## config.mk

```make
export PLATFORM = ihp-sg13g2
export DESIGN_NAME = spi_master_ctrl
export DESIGN_NICKNAME = d
export VERILOG_FILES = /design/src/rtl/spi_master_ctrl.sv
export SDC_FILE = /design/constraint.sdc
export NUM_CORES = 1
export LEC_CHECK = 0
export ABC_AREA = 1
export BUFFER_PORTS_ARGS = -buffer_cell sg13g2_buf_2
export CORE_MARGIN = 24
export CORE_UTILIZATION = 55
export CTS_BUF_LIST = sg13g2_buf_2 sg13g2_buf_4 sg13g2_buf_8
export DETAILED_ROUTE_END_ITERATION = 8
export PLACE_DENSITY = 0.93
export SYNTH_ARGS = -nofsm -noshare
export SYNTH_HDL_FRONTEND = slang
export SYNTH_SLANG_ARGS = --single-unit
```

## constraint.sdc

```tcl
create_clock -name clk -period 1.1 [get_ports clk]
set_input_delay 0.055 -clock clk [delete_from_list [all_inputs] [get_ports clk]]
set_output_delay 0.055 -clock clk [all_outputs]
set_load 0.02 [all_outputs]
```

## src/rtl/spi_master_ctrl.sv

```systemverilog
// SPI mode-0 master sequencer: drives shifter load/shift strobes, sclk, cs_n
// and captures 8 miso bits into rx_data with a one-cycle done pulse.
// Ports: clk, rst (sync, active-low), start, tx_data, tx_bit, miso ->
//   busy, done, rx_data, shd_data, load, shift_en, sclk, cs_n.
// Option: define SPI_LOOPBACK_EN to sample tx_bit instead of miso.
module spi_master_ctrl #(
  parameter int CLK_DIV = 4
) (
  input  logic       clk,
  input  logic       rst,
  input  logic       start,
  input  logic [7:0] tx_data,
  input  logic       tx_bit,
  input  logic       miso,
  output logic       busy,
  output logic       done,
  output logic [7:0] rx_data,
  output logic [7:0] shd_data,
  output logic       load,
  output logic       shift_en,
  output logic       sclk,
  output logic       cs_n
);

  localparam int DW = $clog2(CLK_DIV) + 1;
  localparam logic [DW-1:0] DLAST = DW'(CLK_DIV - 1);

  typedef enum logic [2:0] {
    IDLE, LOAD, LOW, HIGH, DONE
  } state_t;

  state_t          state, nxt;
  logic [2:0]      bit_cnt;
  logic [DW-1:0]   div_cnt;
  logic [7:0]      rx_sr;
  logic            last;
  logic            sin;
  logic            unused;
  logic            busy_d, done_d, load_d;
  logic            shift_d, sclk_d, cs_n_d;

`ifdef SPI_LOOPBACK_EN
  assign sin    = tx_bit;
  assign unused = miso;
`else
  assign sin    = miso;
  assign unused = tx_bit;
`endif

  assign last = (div_cnt == DLAST);

  always_ff @(posedge clk) begin
    if (!rst) state <= IDLE;
    else      state <= nxt;
  end

  always_comb begin
    nxt = state;
    unique case (state)
      IDLE: if (start) nxt = LOAD;
      LOAD: nxt = LOW;
      LOW:  if (last) nxt = HIGH;
      HIGH: if (last) nxt = (bit_cnt == 3'd7) ? DONE : LOW;
      DONE: nxt = IDLE;
      default: nxt = IDLE;
    endcase
  end

  // Outputs are decoded from the next state so the registered
  // copies line up with the state they belong to.
  always_comb begin
    load_d  = (nxt == LOAD);
    sclk_d  = (nxt == HIGH);
    done_d  = (nxt == DONE);
    busy_d  = (nxt != IDLE);
    cs_n_d  = (nxt == IDLE) || (nxt == DONE);
    shift_d = (state == HIGH) && last && (bit_cnt != 3'd7);
  end

  always_ff @(posedge clk) begin
    if (!rst) begin
      busy     <= 1'b0;
      done     <= 1'b0;
      load     <= 1'b0;
      shift_en <= 1'b0;
      sclk     <= 1'b0;
      cs_n     <= 1'b1;
      rx_data  <= '0;
      shd_data <= '0;
      rx_sr    <= '0;
      bit_cnt  <= '0;
      div_cnt  <= '0;
    end else begin
      busy     <= busy_d;
      done     <= done_d;
      load     <= load_d;
      shift_en <= shift_d;
      sclk     <= sclk_d;
      cs_n     <= cs_n_d;
      if (state == IDLE && start) begin
        shd_data <= tx_data;
        bit_cnt  <= '0;
      end
      if (state == LOW || state == HIGH)
        div_cnt <= last ? '0 : div_cnt + 1'b1;
      else
        div_cnt <= '0;
      // Sample on the rising sclk edge.
      if (state == LOW && last)
        rx_sr <= {rx_sr[6:0], sin};
      if (shift_d)
        bit_cnt <= bit_cnt + 3'd1;
      if (state == HIGH && last && bit_cnt == 3'd7)
        rx_data <= rx_sr;
    end
  end

endmodule
```

==> results_dict.tcl, run 1 <==
set metrics [dict create \
    run_status "finished, final reports clean" \
    die-area_sq_um 14660 \
    drc 0 \
    power_frac_comb_pct 5.9 \
    antenna_found_initial 0 \
    chipHeight_um 121.1 \
    setup_viol 0 \
    wl_metal3_mm 2.287 \
    maxSlewViolCount 0 \
    area_growth_pct 24.52 \
    crit_chain "nand3_1 -> nor3_2 -> nand2_2 -> a22oi_1" \
    cts-buffers-inserted 9 \
    grt_pass1_wl_mm 7.768 \
    die_w_um 121.1 \
    clkPwrFrac_pct 22.4 \
    ios 35 \
    holdWs_ns 0.03948 \
    drt_iter0_drc 84 \
    tightest_slew_ns 0.2563 \
    p_int_uw 2281 \
    initial_core_util_pct 59.17 \
    cp.required_ns 1.18 \
    diodes 0 \
    max-slew-margin-rel_pct 89.78 \
    synth_area_leader_cell "dfrbpq_1" \
    layout-drive-gt1-share_pct 22.89 \
    pre_cts_slack_ns 0.09467 \
    fin_crit_ns 1.040 \
    yosys.area.top_type_share_pct 63.38 \
    cp_num_buf_inv 0 \
    r2r_slack_ns 0.06 \
    ir_drop_v 0.006366 \
    seq_area_frac_synth_pct 63.38 \
    clk_pin_slew_ns 0.04 \
    maxCapViolations 0 \
    swShare_pct 15.39 \
    fin_ws_ns 0.05950 \
    cts_root_buffer "buf_4" \
    cp_top_family "simple AND/OR/NAND/NOR gates" \
    worst_path_max_delay_cell "dfrbpq_1" \
    fin_skew_ns 0.004113 \
    hpwlAfterDp_mm 4.018 \
    numPlacedInstances 238 \
    hold_viol 0 \
    clk_latency_ns 0.22 \
    cts_resized 0 \
    cp-end-kind "flip-flop" \
    tritoncts "done" \
    fin_nets 262 \
    core-area_sq_um 4964 \
    power.switching_uw 414.8 \
    fmax_mhz 961.1 \
    multiInputGateArea_sq_um 834.6 \
    drtAntennaViolNets 0 \
    routed-wl-metal4_um 110 \
    track_usage_pct 5.029 \
    tns_ns 0 \
    hold_buffers 0 \
    vias_per_cell 5.004 \
    postRouteWirelength_mm 5.096 \
    final-seq-area_sq_um 1862 \
    synthTopCellsByArea "dfrbpq_1, a21oi_1, o21ai_1" \
    cp-start-kind "flip-flop" \
    post-route-period-util_pct 94.59 \
    synth_warnings 1 \
    crit_type "flip-flop to flip-flop" \
    p_leak_uw 0.09848 \
    cts_max_level 3 \
    hp-class "input pin to flip-flop" \
    num_rows 18 \
    grt_pass1_vias 1235 \
    fillers 233 \
    drv_fanout 0 \
    vias 1246 \
    post-cts-setup-buffers 0 \
    syn_inst 164 \
    avgSynthCellArea_sq_um 17.91 \
    rsz0062_at_grt "no" \
    metal2_length_mm 2.698 \
    wl_per_cell_um 20.47 \
    tap_cells 0 \
    clockBufferDepth 2 \
    p_per_area_nw_per_um2 737.1 \
    layout_common_cells "dfrbpq_1, tiehi, buf_2" \
    fin_cells 249 \
    cts.sinks 38 \
    yosysUniqueCellTypes 22 \
    grt_max_degree 9 \
    overflow 0 \
    seq_power_share_pct 71.7 \
    drtPass1Iterations 4 \
    syn_area_sq_um 2938 \
    cp_max_fo 8 \
    worstPathArrival_ns 1.12 \
    portBuffers 33 \
    max_stage_delay_ns 0.23 \
    synth.ff_latch_count 38 \
    ys.flop_type "dfrbpq_1" \
    gp_congestion 0.5181 \
]
[metrics by stage]
step | area, sq um | power, uW | util, %
floorplan | 3206 | 2047 | -
global placement | 3516 | 2106 | 70.83
detailed placement | 3516 | 2112 | 70.83
CTS | 3658 | 2716 | 73.68
global route | 3658 | 2790 | 73.68
finish | 3658 | 2696 | 73.68
[path summary, 6_finish.rpt]
| check | startpoint | end | depth (start not counted) |
|---|---|---|---|
| worst max register to register | bit_cnt[0]$_SDFFE_PN0P_ | rx_data[3]$_SDFFE_PN0P_ | 4 |
| worst min-delay path | tx_data[6] | shd_data[6]$_SDFFE_PN0P_ | 3 |
| worst max-delay path | bit_cnt[0]$_SDFFE_PN0P_ | rx_data[3]$_SDFFE_PN0P_ | 4 |
| worst min register to register | shd_data[6]$_SDFFE_PN0P_ | shd_data[6]$_SDFFE_PN0P_ | 2 |
[state kept, by name (all words and copies together) (netlist names), 3 cells and up]
register  count
bit_cnt       3
div_cnt       3
rx_data       8
rx_sr         8
shd_data      8
state         3
[metal layers]
metal / vias up / track usage [%] / share of wire [%]
Metal1: 695 / - / -
Metal2: 533 / 13.26 / 53
Metal3: 18 / 7.543 / 45
Metal4: 0 / 0 / 2.2
Metal5: - / 0 / 0
[Yosys cell counts (2+ instances only)]
cell      instances
nand3_1           9
nor2_2            2
inv_1            24
nor3_1            4
nand2_1          11
buf_8             2
buf_1             3
a21oi_1          20
o21ai_1          19
nand2_2           5
a22oi_1           6
inv_2             2
dfrbpq_1         38
nor2_1           11
[worst min-delay path: cells and delay by family]
kind	cells	cell delay (ns)
buffers and inverters	1	0.06
AOI/OAI and AO/OA	2	0.11
[kinds of logic (layout without fill, tap and decap cells)]
family,Yosys count,in the layout,synth area share [%]
AND/OR/NAND/NOR,46,46,13.65
AO/OA/AOI/OAI,45,45,14.26
flip-flops,38,38,63.38
buffers and inverters,33,81,7.968
other,1,38,0.2471
XOR/XNOR,1,1,0.4942
[power groups by stage]
stage | clock network [uW] | registers (uW) | logic (uW)
floorplan | 0 | 1980 | 70.4
global placement | 0 | 1950 | 153
detailed placement | 0 | 1960 | 156
CTS | 625 | 1930 | 157
global route | 679 | 1930 | 176
finish | 604 | 1930 | 159
[layout make-up]
cell class,instances,share of cell area (%)
timing repair buffer,43,10.62
clock inverter,2,0.2976
inverter,27,4.266
clock buffer,9,3.571
tie,38,7.540
sequential,38,50.89
multi-input combinational,92,22.82
No activity file was read; power rests on OpenSTA's default activity.
==> inputs of run 2 (changes only) <==
CORE_MARGIN = not set   (was 24)
==> results_dict.tcl, run 2 (synthesis results as in run 1) <==
set metrics [dict create \
    gp_congestion 0.5100 \
    rsz0062_at_grt "no" \
    layout-drive-gt1-share_pct 21.57 \
    vias_per_cell 5.004 \
    area_growth_pct 25.51 \
    track_usage_pct 6.077 \
    postRouteWirelength_mm 4.836 \
    fin_ws_ns 0.09390 \
    die_w_um 108.1 \
    cts_resized 0 \
    pre_cts_slack_ns 0.1039 \
    hpwlAfterDp_mm 3.867 \
    cts.sinks 38 \
    crit_type "flip-flop to flip-flop" \
    tns_ns 0 \
    post-route-period-util_pct 91.46 \
    run_status "finished, final reports clean" \
    layout_common_cells "dfrbpq_1, tiehi, buf_2" \
    hp-class "input pin to flip-flop" \
    portBuffers 33 \
    tightest_slew_ns 0.1906 \
    drv_fanout 0 \
    fin_skew_ns 0.005765 \
    r2r-start "state[2]$_SDFF_PN0_" \
    drt_iter0_drc 127 \
    clockBufferDepth 2 \
    cp-start-kind "flip-flop" \
    cts_root_buffer "buf_4" \
    num_rows 18 \
    fin_cells 255 \
    worst_path_max_delay_cell "dfrbpq_1" \
    drc 0 \
    worstPathArrival_ns 1.09 \
    setup_viol 0 \
    grt_max_degree 9 \
    wl_per_cell_um 18.96 \
    clk_pin_slew_ns 0.04 \
    p_total_uw 2691 \
    fillers 206 \
    core-area_sq_um 4932 \
    maxCapViolations 0 \
    holdCritStartpoint "miso" \
    drtPass1Iterations 4 \
    cp_num_buf_inv 2 \
    maxSlewViolCount 0 \
    ios 35 \
    reg.largest.list "rx_data: 8 flops, rx_sr: 8 flops, shd_data: 8 flops" \
    drtAntennaViolNets 0 \
    initial_core_util_pct 59.57 \
    fmax_mhz 993.9 \
    tap_cells 0 \
    cts_max_level 3 \
    fin_nets 268 \
    antenna_found_initial 0 \
    hold_viol 0 \
    clk_latency_ns 0.22 \
    hold_buffers 0 \
    crit_chain "inv_4 -> nor2b_2 -> nand2_2 -> nor2_2 -> buf_1 -> a22oi_1" \
    fin_crit_ns 1.006 \
    cp_max_fo 6 \
    holdWs_ns 0.03734 \
    chipHeight_um 108.1 \
    ff2ff_path_depth 6 \
    ir_drop_v 0.003674 \
    overflow 0 \
    cp_top_family "simple AND/OR/NAND/NOR gates" \
    numPlacedInstances 243 \
    cp.required_ns 1.19 \
    p_per_area_nw_per_um2 729.9 \
    cts-buffers-inserted 9 \
    vias 1276 \
    min_path_cells 3 \
    max-slew-margin-rel_pct 92.40 \
    p_leak_uw 0.1003 \
    hold-path-endpoint "rx_sr[0]$_SDFFE_PN0P_" \
    max_stage_delay_ns 0.23 \
    regToRegEndpoint "rx_data[1]$_SDFFE_PN0P_" \
    r2r_slack_ns 0.09 \
    cp-end-kind "flip-flop" \
    grt_pass1_wl_mm 7.848 \
    grt_pass1_vias 1305 \
    die-area_sq_um 11680 \
    diodes 0 \
    tritoncts "done" \
]
-- run 2: what timing repair did --
item | in CTS | in global routing
setup endpoints to repair | 0 | 2
setup buffers | 0 | 1
hold endpoints to repair | 0 | 0
-- run 2: worst register-to-register path, stage by stage (launching register included) --
cell and delay [ns]:
dfrbpq_1 0.23, inv_4 0.04, nor2b_2 0.14, nand2_2 0.08, nor2_2 0.11, buf_1 0.17, a22oi_1 0.11
-- run 2: worst max-delay path by stage --
stage,startpoint,endpoint,slack (ns),cells past startpoint
after floorplan,state[2]$_SDFF_PN0_,rx_sr[6]$_SDFFE_PN0P_,0.22,5
after global placement,state[2]$_SDFF_PN0_,rx_data[4]$_SDFFE_PN0P_,0.16,6
after detailed placement,state[2]$_SDFF_PN0_,rx_data[1]$_SDFFE_PN0P_,0.10,6
after CTS,state[2]$_SDFF_PN0_,rx_data[1]$_SDFFE_PN0P_,0.09,6
after global routing,state[2]$_SDFF_PN0_,rx_data[1]$_SDFFE_PN0P_,0.008,6
final,state[2]$_SDFF_PN0_,rx_data[1]$_SDFFE_PN0P_,0.09,6
-- run 2: report_power, final --
group          internal (uW)  total [uW]  switching, uW
registers               1920        1930           13.4
clock network            305         598            294
logic                   56.3         159            103
total                   2280        2690            410
-- run 2: routing by layer --
metal / track usage [%] / wire length, um / vias up
Metal3: 9.042 / 2095 / 22
Metal1: - / - / 710
Metal4: 0 / 95 / 0
Metal2: 16.23 / 2645 / 544
Metal5: 0 / 0 / -
-- run 2: area by class of cell --
cell class / instances / area [sq um] / area share, %
clock buffer: 9 / 130.6 / 3.543
clock inverter: 2 / 10.89 / 0.2953
inverter: 27 / 156.0 / 4.232
multi-input combinational: 92 / 834.6 / 22.64
sequential: 38 / 1862 / 50.49
tie: 38 / 275.8 / 7.480
timing repair buffer: 49 / 417.3 / 11.32
-- run 2: through the flow --
step	area, sq um	util, %
floorplan	3206	-
CTS	3680	74.61
detailed placement	3538	71.74
global route	3687	74.76
global placement	3538	71.74
finish	3687	74.76
